$ cat config.mk
export PLATFORM = ihp-sg13g2
export DESIGN_NAME = fifo_rr_arbiter
export DESIGN_NICKNAME = d
export VERILOG_FILES = /design/src/rtl/fifo_rr_arbiter_pkg.sv /design/src/rtl/fifo_rr_arbiter_rr_grant.sv /design/src/rtl/fifo_rr_arbiter.sv
export SDC_FILE = /design/constraint.sdc
export NUM_CORES = 1
export LEC_CHECK = 0
export BUFFER_PORTS_ARGS = -buffer_cell sg13g2_buf_1
export CAP_MARGIN = 0
export CORE_MARGIN = 20
export CORE_UTILIZATION = 40
export DETAILED_ROUTE_END_ITERATION = 10
export PLACE_DENSITY = 0.73
export SYNTH_ARGS = -nofsm -noshare
export SYNTH_HDL_FRONTEND = slang
export SYNTH_SLANG_ARGS = --single-unit
$ cat constraint.sdc
create_clock -name clk -period 4 [get_ports clk]
set_clock_uncertainty 0.15 [all_clocks]
set_input_delay 0.4 -clock clk [delete_from_list [all_inputs] [get_ports clk]]
set_output_delay 0.4 -clock clk [all_outputs]
set_load 0.05 [all_outputs]
$ cat src/rtl/fifo_rr_arbiter_pkg.sv
// Shared constants, types and helpers for the FIFO round-robin arbiter.
// A word's destination FIFO is carried in its top DEST_BITS bits.
package fifo_rr_arbiter_pkg;

  localparam int NUM_FIFOS = 4;
  localparam int WORD_SIZE = 6;
  localparam int DEST_BITS = 2;
  localparam int CNT_BITS  = 8;

  typedef logic [WORD_SIZE-1:0] word_t;
  typedef logic [DEST_BITS-1:0] idx_t;
  typedef logic [NUM_FIFOS-1:0] vec_t;

  function automatic idx_t dest_of(input word_t w);
    return w[WORD_SIZE-1 -: DEST_BITS];
  endfunction

  function automatic vec_t onehot(input idx_t idx);
    return vec_t'(1) << idx;
  endfunction

endpackage

$ cat src/rtl/fifo_rr_arbiter_rr_grant.sv
// Combinational round-robin picker: the first requester at or after rr_ptr wins.
// Requests are rotated so that offset 0 corresponds to rr_ptr.
module fifo_rr_arbiter_rr_grant
  import fifo_rr_arbiter_pkg::*;
(
  input  vec_t req,
  input  idx_t rr_ptr,
  output idx_t grant,
  output logic grant_valid
);

  vec_t rot_req;

  genvar gi;
  generate
    for (gi = 0; gi < NUM_FIFOS; gi++) begin : g_rot
      idx_t idx;
      assign idx         = rr_ptr + idx_t'(gi);
      assign rot_req[gi] = req[idx];
    end
  endgenerate

  // Scan from the farthest offset down so the nearest requester is written last.
  always_comb begin
    grant       = rr_ptr;
    grant_valid = 1'b0;
    for (int k = NUM_FIFOS - 1; k >= 0; k--) begin
      if (rot_req[k]) begin
        grant       = rr_ptr + idx_t'(k);
        grant_valid = 1'b1;
      end
    end
  end

endmodule

$ cat src/rtl/fifo_rr_arbiter.sv
// Pops input FIFOs round-robin and routes each word to the output FIFO named by
// its destination field; two-stage pipeline, stalls pops on any almost_full.
module fifo_rr_arbiter
  import fifo_rr_arbiter_pkg::*;
(
  input  logic                           clk,
  input  logic                           reset,
  input  logic [NUM_FIFOS*WORD_SIZE-1:0] in_data,
  input  logic [NUM_FIFOS-1:0]           in_empty,
  output logic [NUM_FIFOS-1:0]           in_pop,
  input  logic [NUM_FIFOS-1:0]           out_almost_full,
  input  logic [NUM_FIFOS-1:0]           out_full,
  output logic [NUM_FIFOS-1:0]           out_push,
  output logic [WORD_SIZE-1:0]           out_data,
  output logic                           idle,
  output logic                           drop_err,
  output logic [CNT_BITS-1:0]            fwd_count
);

  idx_t  rr_ptr;
  idx_t  sel_q;
  logic  vld_q;
  idx_t  grant;
  logic  grant_valid;
  logic  stall;
  logic  pop_fire;
  word_t words [NUM_FIFOS];
  word_t cur_word;
  idx_t  cur_dest;

  genvar gi;
  generate
    for (gi = 0; gi < NUM_FIFOS; gi++) begin : g_words
      assign words[gi] = in_data[gi*WORD_SIZE +: WORD_SIZE];
    end
  endgenerate

  fifo_rr_arbiter_rr_grant u_rr_grant (
    .req         (~in_empty),
    .rr_ptr      (rr_ptr),
    .grant       (grant),
    .grant_valid (grant_valid)
  );

  assign stall    = |out_almost_full;
  assign pop_fire = grant_valid & ~stall & ~reset;
  assign in_pop   = pop_fire ? onehot(grant) : '0;

  // The popped FIFO presents its word one cycle after the pop.
  assign cur_word = words[sel_q];
  assign cur_dest = dest_of(cur_word);

  assign idle = (&in_empty) & ~vld_q & ~(|out_push);

  always_ff @(posedge clk or posedge reset) begin
    if (reset) begin
      rr_ptr    <= '0;
      sel_q     <= '0;
      vld_q     <= 1'b0;
      out_push  <= '0;
      out_data  <= '0;
      drop_err  <= 1'b0;
      fwd_count <= '0;
    end else begin
      if (pop_fire) begin
        rr_ptr <= grant + idx_t'(1);
        sel_q  <= grant;
        vld_q  <= 1'b1;
      end else begin
        vld_q  <= 1'b0;
      end

      out_push <= '0;
      if (vld_q) begin
        if (!out_full[cur_dest]) begin
          out_push  <= onehot(cur_dest);
          out_data  <= cur_word;
          fwd_count <= fwd_count + CNT_BITS'(1);
        end else begin
          // Destination full: the word is lost and the error latches until reset.
          drop_err <= 1'b1;
        end
      end
    end
  end

endmodule

$ cat ihp-sg13g2_excerpts/config.mk
# Excerpt of ihp-sg13g2/config.mk
# The design's config.mk overrides what is set with ?=.
export DONT_USE_CELLS += \
sg13g2_lgcp_1 \
sg13g2_sighold \
sg13g2_slgcp_1 \
sg13g2_dfrbp_2
export IO_PLACER_V ?= Metal2
export IO_PLACER_H ?= Metal3
export CORE_MARGIN ?= 17.5
export PLACE_DENSITY ?= 0.65
export MIN_ROUTING_LAYER    ?= Metal2
export MAX_ROUTING_LAYER    ?= Metal5
$ cat ihp-sg13g2_excerpts/tech.lef
# Excerpt of ihp-sg13g2/lef/sg13g2_tech.lef
LAYER Metal2
  TYPE ROUTING ;
  DIRECTION VERTICAL ;
  PITCH 0.48 ;
  WIDTH 0.20 ;
END Metal2
LAYER Metal3
  TYPE ROUTING ;
  DIRECTION HORIZONTAL ;
  PITCH 0.42 ;
  WIDTH 0.20 ;
END Metal3
LAYER Metal4
  TYPE ROUTING ;
  DIRECTION VERTICAL ;
  PITCH 0.48 ;
  WIDTH 0.20 ;
END Metal4
LAYER Metal5
  TYPE ROUTING ;
  DIRECTION HORIZONTAL ;
  PITCH 0.42 ;
  WIDTH 0.20 ;
END Metal5
# Excerpt of ihp-sg13g2/lef/sg13g2_stdcell.lef
SITE CoreSite
  CLASS CORE ;
  SIZE 0.48 BY 3.78 ;
END CoreSite
$ cat ihp-sg13g2_excerpts/setRC.tcl
# Excerpt of ihp-sg13g2/setRC.tcl
# kohm/um and pF/um, for estimates until the routed wires are extracted.
set_layer_rc -layer Metal2 -resistance 2.53519E-03 -capacitance 1.69121E-04
set_layer_rc -layer Metal3 -resistance 1.54329E-03 -capacitance 1.82832E-04
set_layer_rc -layer Metal4 -resistance 6.31424E-04 -capacitance 1.66454E-04
set_layer_rc -layer Metal5 -resistance 6.84051E-04 -capacitance 8.57431E-05
set_wire_rc -signal -resistance 2.07259E-03 -capacitance 1.73072E-04
set_wire_rc -clock -resistance 2.48603E-03 -capacitance 1.44812E-04
$ cat ihp-sg13g2_excerpts/cells.lib
/* Parts of the Liberty data used for synthesis and timing (excerpt, values as in the source).
   Cells: for some kinds of gate, the type with the most total area after synthesis (run 1). It also
   covers part of the worst setup path after layout (run 1). Some of that path's arcs have their
   delay table, with only the index points near the path's slews and loads. Everything else is left
   out. */
/* ihp-sg13g2/lib/sg13g2_stdcell_typ_1p20V_25C.lib */
library (sg13g2_stdcell_typ_1p20V_25C) {
  delay_model : table_lookup;
  capacitive_load_unit (1,pf);
  leakage_power_unit : "1pW";
  time_unit : "1ns";
  voltage_unit : "1V";
  nom_temperature : 25;
  nom_voltage : 1.2;
  operating_conditions (sg13g2_stdcell_typ_1p20V_25C) {
    process : 1;
    temperature : 25;
    voltage : 1.2;
  }
  lu_table_template (TIMING_DELAY_7x7ds1) {
    variable_1 : input_net_transition;
    variable_2 : total_output_net_capacitance;
  }
  cell (sg13g2_buf_1) {
    area : 7.2576;
    pin (X) {
      direction : "output";
      function : "A";
      timing () {
        related_pin : "A";
        timing_sense : positive_unate;
        timing_type : combinational;
        cell_rise (TIMING_DELAY_7x7ds1) {
          index_1 ("0.0186, 0.0966");
          index_2 ("0.039, 0.0648, 0.108");
          values ( \
            "0.158891, 0.230819, 0.350969", \
            "0.192875, 0.26469, 0.385024" \
          );
        }
      }
    }
    pin (A) {
      direction : "input";
      capacitance : 0.00226339;
    }
  }
  cell (sg13g2_dfrbpq_1) {
    area : 48.9888;
    cell_leakage_power : 510.516;
    pin (Q) {
      direction : "output";
      function : "IQ";
    }
    pin (CLK) {
      direction : "input";
      capacitance : 0.00276968;
    }
    pin (D) {
      direction : "input";
      capacitance : 0.00141962;
    }
    pin (RESET_B) {
      direction : "input";
      capacitance : 0.00508666;
    }
    ff (IQ,IQN) {
      clear : "RESET_B'";
      clocked_on : "CLK";
      next_state : "D";
    }
  }
  cell (sg13g2_mux4_1) {
    area : 38.1024;
    cell_leakage_power : 464.975;
    pin (X) {
      direction : "output";
      function : "(A0*(!S0*!S1))+(A1*(S0*!S1))+(A2*(!S0*S1))+(A3*(S0*S1))";
    }
    pin (A0) {
      direction : "input";
      capacitance : 0.0027824;
    }
    pin (A1) {
      direction : "input";
      capacitance : 0.00275974;
    }
    pin (A2) {
      direction : "input";
      capacitance : 0.00278105;
    }
    pin (A3) {
      direction : "input";
      capacitance : 0.00284281;
    }
    pin (S0) {
      direction : "input";
      capacitance : 0.00824878;
    }
    pin (S1) {
      direction : "input";
      capacitance : 0.00501805;
    }
  }
  cell (sg13g2_nand2_1) {
    area : 7.2576;
    pin (Y) {
      direction : "output";
      function : "!(A*B)";
      timing () {
        related_pin : "B";
        timing_sense : negative_unate;
        timing_type : combinational;
        cell_fall (TIMING_DELAY_7x7ds1) {
          index_1 ("0.0966, 0.174");
          index_2 ("0.001, 0.0234, 0.039");
          values ( \
            "0.0596944, 0.16506, 0.229528", \
            "0.0739712, 0.196359, 0.264002" \
          );
        }
      }
    }
    pin (A) {
      direction : "input";
      capacitance : 0.00288593;
    }
    pin (B) {
      direction : "input";
      capacitance : 0.00297812;
    }
  }
  cell (sg13g2_nor2_1) {
    area : 7.2576;
    pin (Y) {
      direction : "output";
      function : "!(A+B)";
      timing () {
        related_pin : "A";
        timing_sense : negative_unate;
        timing_type : combinational;
        cell_rise (TIMING_DELAY_7x7ds1) {
          index_1 ("0.0966, 0.174");
          index_2 ("0.001, 0.0234");
          values ( \
            "0.0656106, 0.20404", \
            "0.078468, 0.231196" \
          );
        }
      }
    }
    pin (A) {
      direction : "input";
      capacitance : 0.00304068;
    }
    pin (B) {
      direction : "input";
      capacitance : 0.00291906;
    }
  }
  cell (sg13g2_nor3_1) {
    area : 9.072;
    cell_leakage_power : 95.0841;
    pin (Y) {
      direction : "output";
      function : "!(A+B+C)";
    }
    pin (A) {
      direction : "input";
      capacitance : 0.00301098;
    }
    pin (B) {
      direction : "input";
      capacitance : 0.00302226;
    }
    pin (C) {
      direction : "input";
      capacitance : 0.00289876;
    }
  }
  cell (sg13g2_o21ai_1) {
    area : 9.072;
    cell_leakage_power : 126.64;
    pin (Y) {
      direction : "output";
      function : "!((A1+A2)*B1)";
    }
    pin (A1) {
      direction : "input";
      capacitance : 0.00337155;
    }
    pin (A2) {
      direction : "input";
      capacitance : 0.0033406;
    }
    pin (B1) {
      direction : "input";
      capacitance : 0.00320963;
    }
  }
  cell (sg13g2_or2_1) {
    area : 9.072;
    pin (X) {
      direction : "output";
      function : "(A+B)";
      timing () {
        related_pin : "B";
        timing_sense : positive_unate;
        timing_type : combinational;
        cell_fall (TIMING_DELAY_7x7ds1) {
          index_1 ("0.0186, 0.0966");
          index_2 ("0.001, 0.0234");
          values ( \
            "0.0860163, 0.150795", \
            "0.117977, 0.183621" \
          );
        }
      }
    }
    pin (A) {
      direction : "input";
      capacitance : 0.00246875;
    }
    pin (B) {
      direction : "input";
      capacitance : 0.00229712;
    }
  }
  cell (sg13g2_xnor2_1) {
    area : 14.5152;
    cell_leakage_power : 194.767;
    pin (Y) {
      direction : "output";
      function : "!(A^B)";
    }
    pin (A) {
      direction : "input";
      capacitance : 0.00562179;
    }
    pin (B) {
      direction : "input";
      capacitance : 0.00508831;
    }
  }
}
## After elaboration in Yosys (flattened, before gate mapping)

Index checks and enable logic that the tools add are counted.
W data, S select, Z words.

| operators by class | value |
|---|---|
| reductions and logical operators | 5 |
| add/sub/neg operators | 5 |
| muxes and demuxes | 25 |
| shift operators | 2 |
| bitwise operators | 11 |
| order comparisons | 6 |

Operators with widths:

| cell | count |
|---|---|
| $lt A2 B3 Y1 const B | 5 |
| $bmux W6 S2 | 1 |
| $mux W4 | 3 |
| $mux W6 | 2 |
| $bmux W1 S2 | 5 |
| $mux W1 | 10 |
| $add A8 B1 Y8 const B | 1 |
| $mux W2 | 4 |
| $reduce_or A4 Y1 | 2 |
| $shl A1 B2 Y4 const A | 2 |
| $not A1 Y1 | 5 |
| $add A2 B1 Y2 const B | 2 |
| $add A2 B2 Y2 const B | 2 |
| $and A1 B1 Y1 | 4 |
| $not A4 Y4 | 1 |
| $reduce_and A2 Y1 | 2 |
| $reduce_and A4 Y1 | 1 |
| $ge A3 B3 Y1 const B | 1 |
| $not A2 Y3 | 1 |

| storage, ports and cells | value |
|---|---|
| register bits | 24 |
| input port bits | 38 |
| output and inout bits | 24 |

## Logic depth before layout (Yosys ltp)

Gate-level depths: netlist (run 1).

| logic depth | value |
|---|---|
| depth in word-level cells | 10 |
| gate-level depth with buffers | 7 |
| gate-level depth less buffers | 6 |

## Cells and area by module

A second synthesis (run 1) with hierarchy kept.

| second synthesis, totals | value |
|---|---|
| cell total of the unflattened synthesis | 122 |
| area, all modules | 2373.2 um2 |

Modules (own cells, without submodules):

| module | area an instance (um2) | cells each | instances |
|---|---|---|---|
| fifo_rr_arbiter | 2200.9 | 104 | 1 |
| fifo_rr_arbiter_rr_grant | 172.4 | 18 | 1 |

## Worst setup path after synthesis (run 1)

OpenSTA, ideal clock, no wires.

| path | value |
|---|---|
| kind | input-to-output |
| start | input out_almost_full[0] |
| end | output in_pop[3] |
| data arrival time | 1.354 ns |
| path slack | 2.096 ns |
| stages on the path | 5 |
| required time | 3.450 ns |
| path through | nor4_1 nand2_1 or2_1 buf_1 nor3_1 |

| between the ends | value |
|---|---|
| word-level cells in the longest chain between the ends | 5 |

RTL lines:

| element | RTL line | RTL |
|---|---|---|
| from (decl) | fifo_rr_arbiter.sv:11 | `input logic [NUM_FIFOS-1:0] out_almost_full,` |
| $reduce_or A4 Y1 | fifo_rr_arbiter.sv:45 | `assign stall = \|out_almost_full;` |
| $not A1 Y1 | fifo_rr_arbiter.sv:46 | `assign pop_fire = grant_valid & ~stall & ~reset;` |
| $and A1 B1 Y1 (2 in series) | fifo_rr_arbiter.sv:46 |  |
| $mux W4 | fifo_rr_arbiter.sv:47 | `assign in_pop = pop_fire ? onehot(grant) : '0;` |
| to (decl) | fifo_rr_arbiter.sv:10 | `output logic [NUM_FIFOS-1:0] in_pop,` |

No other way between the ends.

## Worst setup path in the final report (run 1)

| path | value |
|---|---|
| start | input out_almost_full[0] |
| end | output in_pop[1] |

The elaborated chain is that of the path after synthesis.

## Cells and area after synthesis (run 1), for the excerpt's cell types

Cells by type:

| library cell | count | area (um2) |
|---|---|---|
| dfrbpq_1 | 24 | 1175.7 |
| mux4_1 | 7 | 266.7 |
| xnor2_1 | 6 | 87.1 |
| nor3_1 | 9 | 81.6 |
| o21ai_1 | 8 | 72.6 |
| nand2_1 | 8 | 58.1 |
| nor2_1 | 4 | 29.0 |
| or2_1 | 1 | 9.1 |
| buf_1 | 1 | 7.3 |
| other types (18) | 45 | 538.9 |
| all cells | 113 | 2326.1 |

## Worst setup path after layout (run 1), arc by arc

Loads are pin plus wire capacitance. Wire resistance can move a delay away from a plain table lookup.

| start of the path | value |
|---|---|
| kind | input-to-output |
| input arrival | 0.4000 ns |

Arc by arc:

| library cell | timing arc | edge in and out | wire delay to the input (ns) | slew at the input (ns) | fanout | load (pF) | cell delay (ns) | arrival at the output (ns) |
|---|---|---|---|---|---|---|---|---|
| buf_1 | A->X | fall->fall | 0.0001 | 0.0001 | 1 | 0.0054 | 0.0557 | 0.4558 |
| nor4_1 | A->Y | fall->rise | 0.0001 | 0.0257 | 1 | 0.0048 | 0.1629 | 0.6188 |
| nand2_1 | B->Y | rise->fall | 0.0000 | 0.1390 | 1 | 0.0046 | 0.0857 | 0.7045 |
| or2_1 | B->X | fall->fall | 0.0000 | 0.0502 | 2 | 0.0067 | 0.1155 | 0.8200 |
| buf_1 | A->X | fall->fall | 0.0000 | 0.0377 | 8 | 0.0318 | 0.1348 | 0.9549 |
| nor2_1 | A->Y | fall->rise | 0.0002 | 0.1040 | 3 | 0.0130 | 0.1419 | 1.0969 |
| and2_1 | B->X | rise->rise | 0.0001 | 0.1381 | 1 | 0.0034 | 0.1205 | 1.2175 |
| buf_1 | A->X | rise->rise | 0.0000 | 0.0362 | 1 | 0.0524 | 0.2032 | 1.4208 |

| at the end point | value |
|---|---|
| data arrival time | 1.4215 ns |
| required time | 3.4500 ns |
| path slack | 2.0285 ns |

==> metrics.md, run 1 <==
| Metric | Value |
|---|---|
| Share of the synthesized area in the top cell type | 0.505 |
| PortBufs | 61 |
| Gr ovfl total | 0 |
| DR pass1 iterations | 4 |
| Ys Warns | 1 |
| Crit path kind | in2out |
| Post_cts resized | 0 |
| CTS Buffer Depth | 2 |
| Hold path cells | 1 |
| DR WL/cell | 26.9 um |
| Net count, final | 221 |
| Tmin final | 1.97 ns |
| Seq cells post-synth | 24 |
| Pre-CTS setup slack | 2.03 ns |
| TritonCTS clock tree | built |
| Die footprint | 13500 sq um |
| Worst R2R Setup Slack | 2.09 ns |
| Achievable frequency | 0.507 GHz |
| Static Leak | 178 nW |
| Inserted Clock Buffers | 5 |
| I/O pin count | 62 |
| Worst setup EP type | primary output |
| Worst-Margin Slew | 0.304 ns |
| Final core occ | 0.517 |
| Combinational share of power | 0.307 |
| Routed Antenna Nets | 0 |
| Synthesized Nets | 151 |
| Drt via density | 5.66 |
| Htree depth | 2 |
| Maximum vdd drop | 1860 uV |
| N_diodes | 0 |
| Setup TNS | 0 ns |
| Max-fanout violation count | 0 |
| Largest stage delay, worst path | 0.20 ns |
| Starting density of the core | 0.427 |
| Tapcells | 0 |
| Clock power share | 0.121 |
| Vias | 1024 |
| Most used DFF post-synth | dfrbpq_1 |
| Share of layout cells above drive strength 1 | 0.0663 |
| Initial antenna violation count | 0 |
| First-pass GRT wire length | 7.30 mm |
| Leading area contributor after synthesis | dfrbpq_1 |
| Hpwl dp | 4.25 mm |
| Worst-skew pair later-pin latency | 0.19 ns |
| Critical Path Slowest Stage Cell | buf_1 |
| RSZ-0062 raised after global routing | false |
| CP endpoint | in_pop[1] |
| Number of hold-slack violations in the final timing report | 0 |
| Sw frac | 0.280 |
| Yosys cell types | 27 |
| Status | complete, no violations |
| Hold Buf Count CTS | 0 |
| Routability-driven placement congestion ratio | 0.588 |
| Row count | 19 |
| Synth area leaders | dfrbpq_1 51%, mux4_1 11%, mux2_2 5.1%, xnor2_1 3.7%, nor3_1 3.5% |
| Mapped Area | 2330 sq um |
| GRT Util Overall | 0.0507 |
| Pint | 0.551 mW |
| Area grow syn2layout | 21.1% |
| Most used cell, CP | buf_1 |
| CP Launch Type | primary input |
| Worst Slack Setup Final | 2.03 ns |
| Setup Fix Bufs, Post-CTS | 0 |
| Largest net degree at the start of global routing | 9 |
| Reg2reg end | fwd_count[2]$_DFFE_PP0P_ |
| Final Cell Area | 2820 sq um |
| Crit path cell chain | buf_1, nor4_1, nand2_1, or2_1, buf_1, nor2_1, and2_1, buf_1 |
| Die W | 116 um |
| Switching power | 0.214 mW |
| Max-Cap Viols | 0 |
| Final setup vio count | 0 |
| Final period util | 0.493 |
| Pwr Density | 272 nW/um^2 |
| Hold WC Path Type | reg2reg |
| Routed wire length | 4.88 mm |
| Die H | 116 um |
| Clk sinks | 24 |
| Max FO, Critical Path | 8 |
| Post-synthesis instance total | 113 |
| Seq/Total Area, Yosys | 0.505 |
| Slew Viols, Final | 0 |
| Core Region | 5450 sq um |
| Cell area after placement | 2740 sq um |
| Worst r2r path cells | 6 |
| Clk slew on worst S/H paths | 0.04 ns |
| Critical Path AT | 1.42 ns |
| Detailed Route Iter0 Violations | 40 |
| Reg-to-Reg Start | sel_q[0]$_DFFE_PP0P_ |
| Number of global-route vias before repair | 1072 |
| CP startpoint | out_almost_full[0] |
| DRC Markers | 0 |
| Tot Pwr | 0.766 mW |
| Mean post-synth cell area | 20.6 sq um |
| Slew headroom | 0.879 |
| Reg power frac | 0.572 |
| Required time worst endpoint | 3.45 ns |
| Root Driver | buf_4 |
==> cells in the final DEF, fill, tap and decap left out, drive strengths merged <==
cell / n
a21o: 2
a21oi: 4
a221oi: 1
and2: 1
and3: 2
buf: 71
dfrbpq: 24
inv: 8
mux2: 7
mux4: 7
nand2: 8
nand2b: 1
nand3: 4
nand4: 2
nor2: 5
nor2b: 5
nor3: 9
nor4: 1
o21ai: 8
or2: 1
or4: 1
xnor2: 6
xor2: 3
==> synthesized netlist by cell type, types with 2 or more instances <==
library cell / count
a21o_1: 2
nor2b_1: 5
o21ai_1: 8
inv_1: 8
xor2_1: 3
nor3_1: 9
nand4_1: 2
a21oi_1: 4
and3_1: 2
mux4_1: 7
mux2_2: 6
dfrbpq_1: 24
nand2_1: 8
nor2_1: 4
nand3_1: 4
xnor2_1: 6
==> registers in the layout, indices dropped and copies added, names as in the netlist <==
name and flops:
drop_err 1, fwd_count 8, out_data 6, out_push 4
rr_ptr 2, sel_q 2, vld_q 1
==> metrics by stage <==
| stage | hold WS, ns | std cells |
|---|---|---|
| floorplan | 0.151 | 113 |
| global placement | 0.118 | 176 |
| detailed placement | 0.121 | 176 |
| CTS | 0.133 | 181 |
| global route | 0.145 | 181 |
| finish | 0.128 | 181 |
==> final cells by class <==
cell class | instances | area [sq um]
timing repair buffer | 66 | 479
inverter | 8 | 43.5
fill | 309 | 2630
clock buffer | 5 | 72.6
multi-input combinational | 78 | 1050
sequential | 24 | 1180
==> worst max-delay path: cells and delay by family <==
kind	cells	cell delay (ns)
buffers and inverters	3	0.39
AND/OR/NAND/NOR	5	0.63
==> worst min-delay path by stage <==
stage	startpoint	to	slack, ns
floorplan	rr_ptr[1]$_DFFE_PP0P_	rr_ptr[1]$_DFFE_PP0P_	0.15
global placement	fwd_count[7]$_DFFE_PP0P_	fwd_count[7]$_DFFE_PP0P_	0.12
detailed placement	fwd_count[7]$_DFFE_PP0P_	fwd_count[7]$_DFFE_PP0P_	0.12
CTS	fwd_count[7]$_DFFE_PP0P_	fwd_count[7]$_DFFE_PP0P_	0.13
global route	fwd_count[7]$_DFFE_PP0P_	fwd_count[7]$_DFFE_PP0P_	0.14
finish	fwd_count[7]$_DFFE_PP0P_	fwd_count[7]$_DFFE_PP0P_	0.13
==> power by group through the flow <==
stage | Clock, mW | Sequential, mW | Combinational (mW)
after floorplan | 0 | 0.489 | 0.145
after global placement | 0 | 0.440 | 0.231
after detailed placement | 0 | 0.442 | 0.238
after CTS | 0.0953 | 0.438 | 0.238
after global routing | 0.103 | 0.443 | 0.250
final | 0.0924 | 0.438 | 0.235
==> kinds of logic after synthesis <==
family	Yosys count	synth area share
simple gates	40	0.155
flops	24	0.505
compound gates	15	0.0640
mux	14	0.174
buf+inv	11	0.0452
xor+xnor	9	0.0562
==> per-layer routing <==
metal	GRT usage	share of wire	wire length, um	vias to the layer above
Metal1	-	-	-	566
Metal2	0.135	0.54	2630	446
Metal3	0.0758	0.45	2190	12
Metal4	0	0.012	60	0
Metal5	0	0	0	-
Power figures use the tool's default switching activity.
==> run 2: changes to the inputs <==
- PLACE_DENSITY: 0.73 -> 0.75
- clock period: 4 -> 1.7 ns (I/O delays scaled with it)
==> run 2 against run 1 <==
Via count rose by 3.2%. Sequential power grew 130%. Utilization up 0.60 points. Largest power group unchanged.
==> metrics.md, run 2 (synthesized netlist as in run 1, its figures left out) <==
| Metric | Value |
|---|---|
| Tapcells | 0 |
| Die footprint | 13500 sq um |
| Detailed Route Iter0 Violations | 69 |
| Worst-skew pair later-pin latency | 0.19 ns |
| Share of layout cells above drive strength 1 | 0.0707 |
| Clk sinks | 24 |
| Pwr Density | 632 nW/um^2 |
| CTS Buffer Depth | 2 |
| Maximum vdd drop | 5230 uV |
| Routability-driven placement congestion ratio | 0.594 |
| Largest registers | fwd_count: 8 flops, out_data: 6 flops, out_push: 4 flops |
| Worst-Margin Slew | 0.249 ns |
| PortBufs | 61 |
| Number of hold-slack violations in the final timing report | 0 |
| Routed Antenna Nets | 0 |
| Fin Hold WS | 0.0177 ns |
| Largest Register | fwd_count |
| First-pass GRT wire length | 7.52 mm |
| Cell area after placement | 2760 sq um |
| Starting density of the core | 0.427 |
| FF+latch area | 1180 sq um |
| Max-fanout violation count | 0 |
| Drt via density | 5.74 |
| Final setup vio count | 0 |
| Slew Viols, Final | 0 |
| Area occupied by multi-input gates | 1050 sq um |
| Root Driver | buf_4 |
| CP Launch Type | register |
| Die W | 116 um |
| Static Leak | 174 nW |
| DR WL/cell | 26.7 um |
| Hpwl dp | 4.30 mm |
| Worst Slack Setup Final | 0.0951 ns |
| Net count, final | 224 |
| TritonCTS clock tree | built |
| Largest net degree at the start of global routing | 9 |
| Crit path kind | reg2reg |
| N_diodes | 0 |
| Inserted Clock Buffers | 5 |
| Placed insts | 178 |
| Row count | 19 |
| Max FO, Critical Path | 6 |
| Die H | 116 um |
| Routed wire length | 4.91 mm |
| Vias | 1057 |
| Initial antenna violation count | 0 |
| I/O pin count | 62 |
| Hold WC Path Type | in2reg |
| Worst setup EP type | register |
| Gr ovfl total | 0 |
| Area grow syn2layout | 22.5% |
| DR pass1 iterations | 4 |
| Final period util | 0.944 |
| Achievable frequency | 0.623 GHz |
| Tmin final | 1.60 ns |
| DRC Markers | 0 |
| Pre-CTS setup slack | 0.107 ns |
| RSZ-0062 raised after global routing | false |
| Final core occ | 0.523 |
| Core Region | 5450 sq um |
| Number of flip-flops under the largest register name | 8 |
| Htree depth | 2 |
| Most frequent cells in the layout | 67 x buf_1, 24 x dfrbpq_1, 9 x nor3_1 |
| Clk slew on worst S/H paths | 0.04 ns |
| Tot Pwr | 1.80 mW |
| Most common cell after layout, fill and taps aside | buf_1 |
| Final Non-Filler Cells | 184 |
| GRT Util Overall | 0.0514 |
| Setup TNS | 0 ns |
| Max-Cap Viols | 0 |
| Fillers | 317 |
| Required time worst endpoint | 1.62 ns |
| Status | complete, no violations |
| Number of global-route vias before repair | 1125 |
| Slew headroom | 0.901 |
| Critical Path AT | 1.53 ns |
| Final Cell Area | 2850 sq um |
==> run 2: cell types whose count changed in the layout (fill, tap and decap cells not counted), sizes merged <==
cell / change
buf: +2
dlygate4sd3: +1
==> run 2: worst max-delay path: stages (launching register included) <==
cell and delay, ns:
dfrbpq_1 0.21, mux4_1 0.30, mux4_1 0.31, nor2_2 0.11
buf_1 0.19, mux2_2 0.21
==> run 2: worst paths after layout <==
kind	endpoint	cells past startpoint	from	slack [ns]
worst max register to register	out_data[1]$_DFFE_PP0P_	5	sel_q[0]$_DFFE_PP0P_	0.1
max in group asynchronous	fwd_count[2]$_DFFE_PP0P_	3	reset	0.96
worst max-delay path	out_data[1]$_DFFE_PP0P_	5	sel_q[0]$_DFFE_PP0P_	0.1
worst min register to register	fwd_count[7]$_DFFE_PP0P_	1	fwd_count[7]$_DFFE_PP0P_	0.13
min in group asynchronous	out_data[5]$_DFFE_PP0P_	2	reset	0.16
worst min-delay path	out_push[1]$_DFF_PP0_	2	out_full[1]	0.02
==> run 2: layout make-up <==
type                       instances  area share
multi-input combinational         78       0.367
inverter                           8      0.0153
sequential                        24       0.413
clock buffer                       5      0.0255
timing repair buffer              69       0.180
==> run 2: where the power goes <==
group	switching, mW	internal (mW)
Sequential	0.0716	0.936
Clock	0.110	0.108
Combinational	0.317	0.257
==> run 2: per-layer routing <==
layer	routed length, um	GRT usage	vias to the layer above
Metal1	-	-	575
Metal2	2630	0.130	471
Metal3	2200	0.0807	11
Metal4	82	0.00140	0
Metal5	0	0	-
==> run 2: what timing repair did <==
item	4_1_cts	5_1_grt
setup buffers	0	0
endpoints found under the hold margin	1	0
gates resized for setup	0	1
endpoints found under the setup margin	0	1
hold buffers	1	0
==> run 3: changes to the inputs <==
--- a/config.mk
+++ b/config.mk
@@ -9,3 +9,2 @@
 export CAP_MARGIN = 0
-export CORE_MARGIN = 20
 export CORE_UTILIZATION = 40
==> constraint.sdc (replaced) <==
create_clock -name clk -period 1.7 [get_ports clk]
set_clock_uncertainty 0.15 [all_clocks]
set_input_delay 0.255 -clock clk [delete_from_list [all_inputs] [get_ports clk]]
set_output_delay 0.255 -clock clk [all_outputs]
set_load 0.05 [all_outputs]
==> run 3 against run 2 <==
First-iteration DRC count is 39% lower. Clock-buffer cell count is the same. Global-route usage is 0.66 points higher. Setup slack better by 0.023 ns. Utilization is 0.13 points higher. Sequential power barely moved. Sequential share of layout area is 0.10 points lower. Register-to-register slack better by 0.04 ns.
==> metrics.md, run 3 (synthesized netlist as in run 1, its figures left out) <==
| Metric | Value |
|---|---|
| Status | complete, no violations |
| Htree depth | 2 |
| Reg power frac | 0.563 |
| Clk sinks | 24 |
| Largest net degree at the start of global routing | 9 |
| Worst Hold End | out_push[0]$_DFF_PP0_ |
| Switching power | 0.504 mW |
| Hold Buf Count CTS | 0 |
| RSZ-0062 raised after global routing | false |
| Tapcells | 0 |
| Cell area after placement | 2770 sq um |
| Routed Antenna Nets | 0 |
| Hold path cells | 2 |
| Achievable frequency | 0.632 GHz |
| Largest stage delay, worst path | 0.23 ns |
| Setup Fix Bufs, Post-CTS | 0 |
| Metal4 wire length | 151 um |
| Slew headroom | 0.906 |
| Starting density of the core | 0.427 |
| Root Driver | buf_4 |
| Worst setup EP type | primary output |
| Number of hold-slack violations in the final timing report | 0 |
| Net count, final | 223 |
| Vias | 1057 |
| Max-fanout violation count | 0 |
| Pwr Density | 633 nW/um^2 |
| TritonCTS clock tree | built |
| Maximum vdd drop | 5460 uV |
| Crit path kind | reg2out |
| Largest Register | fwd_count |
| Gr ovfl total | 0 |
| CP top delay family | compound AO/OA/AOI/OAI gates |
| Combinational share of power | 0.317 |
| Detailed Route Iter0 Violations | 42 |
| Worst-skew pair later-pin latency | 0.19 ns |
| Max FO, Critical Path | 6 |
| Die H | 111 um |
| Critical Path AT | 1.18 ns |
| Slew Viols, Final | 0 |
| Max-Cap Viols | 0 |
| PortBufs | 61 |
| Drt via density | 5.78 |
| CP Launch Type | register |
| Hpwl dp | 4.24 mm |
| Most common cell after layout, fill and taps aside | buf_1 |
| Crit path cell chain | nor2b_1, a221oi_1, a21oi_2, nor3_1, buf_1 |
| GRT Util Overall | 0.0580 |
| Sw frac | 0.279 |
| Wire length on Metal3 | 2.11 mm |
| Die W | 111 um |
| Tmin final | 1.58 ns |
| Final setup vio count | 0 |
| Hold Startpoint | out_full[0] |
| DR pass1 iterations | 4 |
| Reg-to-Reg Start | sel_q[0]$_DFFE_PP0P_ |
| Placed insts | 178 |
| Critical Path Slowest Stage Cell | dfrbpq_1 |
| N_diodes | 0 |
| Largest registers | fwd_count: 8 flops, out_data: 6 flops, out_push: 4 flops |
| Initial antenna violation count | 0 |
| Setup TNS | 0 ns |
| CTS Buffer Depth | 2 |
| Worst R2R Setup Slack | 0.14 ns |
| I/O pin count | 62 |
| DR WL/cell | 26.4 um |
| Final Cell Area | 2860 sq um |
| Inserted Clock Buffers | 5 |
| Reg2reg end | out_data[2]$_DFFE_PP0P_ |
| First-pass GRT wire length | 7.58 mm |
| Worst r2r path cells | 5 |
| Number of flip-flops under the largest register name | 8 |
| Hold WC Path Type | in2reg |
| Required time worst endpoint | 1.29 ns |
| Area grow syn2layout | 22.8% |
| Clock power share | 0.120 |
| Worst-Margin Slew | 0.235 ns |
| Final period util | 0.930 |
| Metal2 wire length | 2.57 mm |
| Row count | 19 |
| Share of layout cells above drive strength 1 | 0.0874 |
| CP Buf/Inv Count | 1 |
| Static Leak | 175 nW |
| Clk slew on worst S/H paths | 0.04 ns |
| Final core occ | 0.524 |
| Routed wire length | 4.83 mm |
| Die footprint | 12400 sq um |
| Top routing layer used | Metal4 |
| Core Region | 5450 sq um |
| Pint | 1.30 mW |
| Routability-driven placement congestion ratio | 0.601 |
| Final Non-Filler Cells | 183 |
| Number of global-route vias before repair | 1123 |
| DRC Markers | 0 |
| Most frequent cells in the layout | 65 x buf_1, 24 x dfrbpq_1, 9 x nor3_1 |
## run 3: power by group through the flow
stage	combinational, mW	sequential, mW	clock, mW
CTS	0.574	1.02	0.223
global placement	0.556	1.02	0
global route	0.609	1.03	0.244
floorplan	0.341	1.15	0
detailed placement	0.574	1.03	0
finish	0.572	1.02	0.217
## run 3: through the flow
step	setup WS [ns]	power, mW	hold slack (ns)
6_report	0.119	1.81	0.0758
3_5_place_dp	0.0832	1.60	0.124
2_1_floorplan	0.0857	1.49	0.151
4_1_cts	0.0129	1.82	0.0665
3_3_place_gp	0.147	1.58	0.118
5_1_grt	0.00553	1.89	0.0683
## run 3: worst register-to-register path: stages, from the launching register on
cell	delay, ns
dfrbpq_1	0.26
mux4_1	0.29
mux4_1	0.24
nor2_2	0.12
buf_1	0.19
mux2_2	0.21
## run 3: repair_timing
| action | 4_1_cts | 5_1_grt |
|---|---|---|
| hold endpoints to repair | 0 | 0 |
| gates resized for setup | 0 | 3 |
| endpoints found under the setup margin | 0 | 4 |
## run 3: cell type report
cell class              instances  area [sq um]
repair buffers                 68           513
clock buffers                   5          72.6
flip-flops and latches         24          1180
fillers                       314          2590
multi-input cells              78          1050
inverters                       8          43.5
## run 3: worst max path at each step
stage	start	end	slack (ns)	cells past startpoint
final	rr_ptr[1]$_DFFE_PP0P_	in_pop[3]	0.12	5
after CTS	rr_ptr[1]$_DFFE_PP0P_	in_pop[0]	0.01	5
after floorplan	out_almost_full[0]	in_pop[3]	0.09	5
after global placement	in_data[16]	out_data[0]$_DFFE_PP0P_	0.15	6
after detailed placement	in_empty[3]	in_pop[0]	0.08	6
after global routing	rr_ptr[0]$_DFFE_PP0P_	in_pop[1]	0.006	6
## run 3: per-layer routing
layer	track usage	up-vias
Metal5	0	-
Metal4	0.00156	0
Metal2	0.151	453
Metal3	0.0880	34
Metal1	-	570
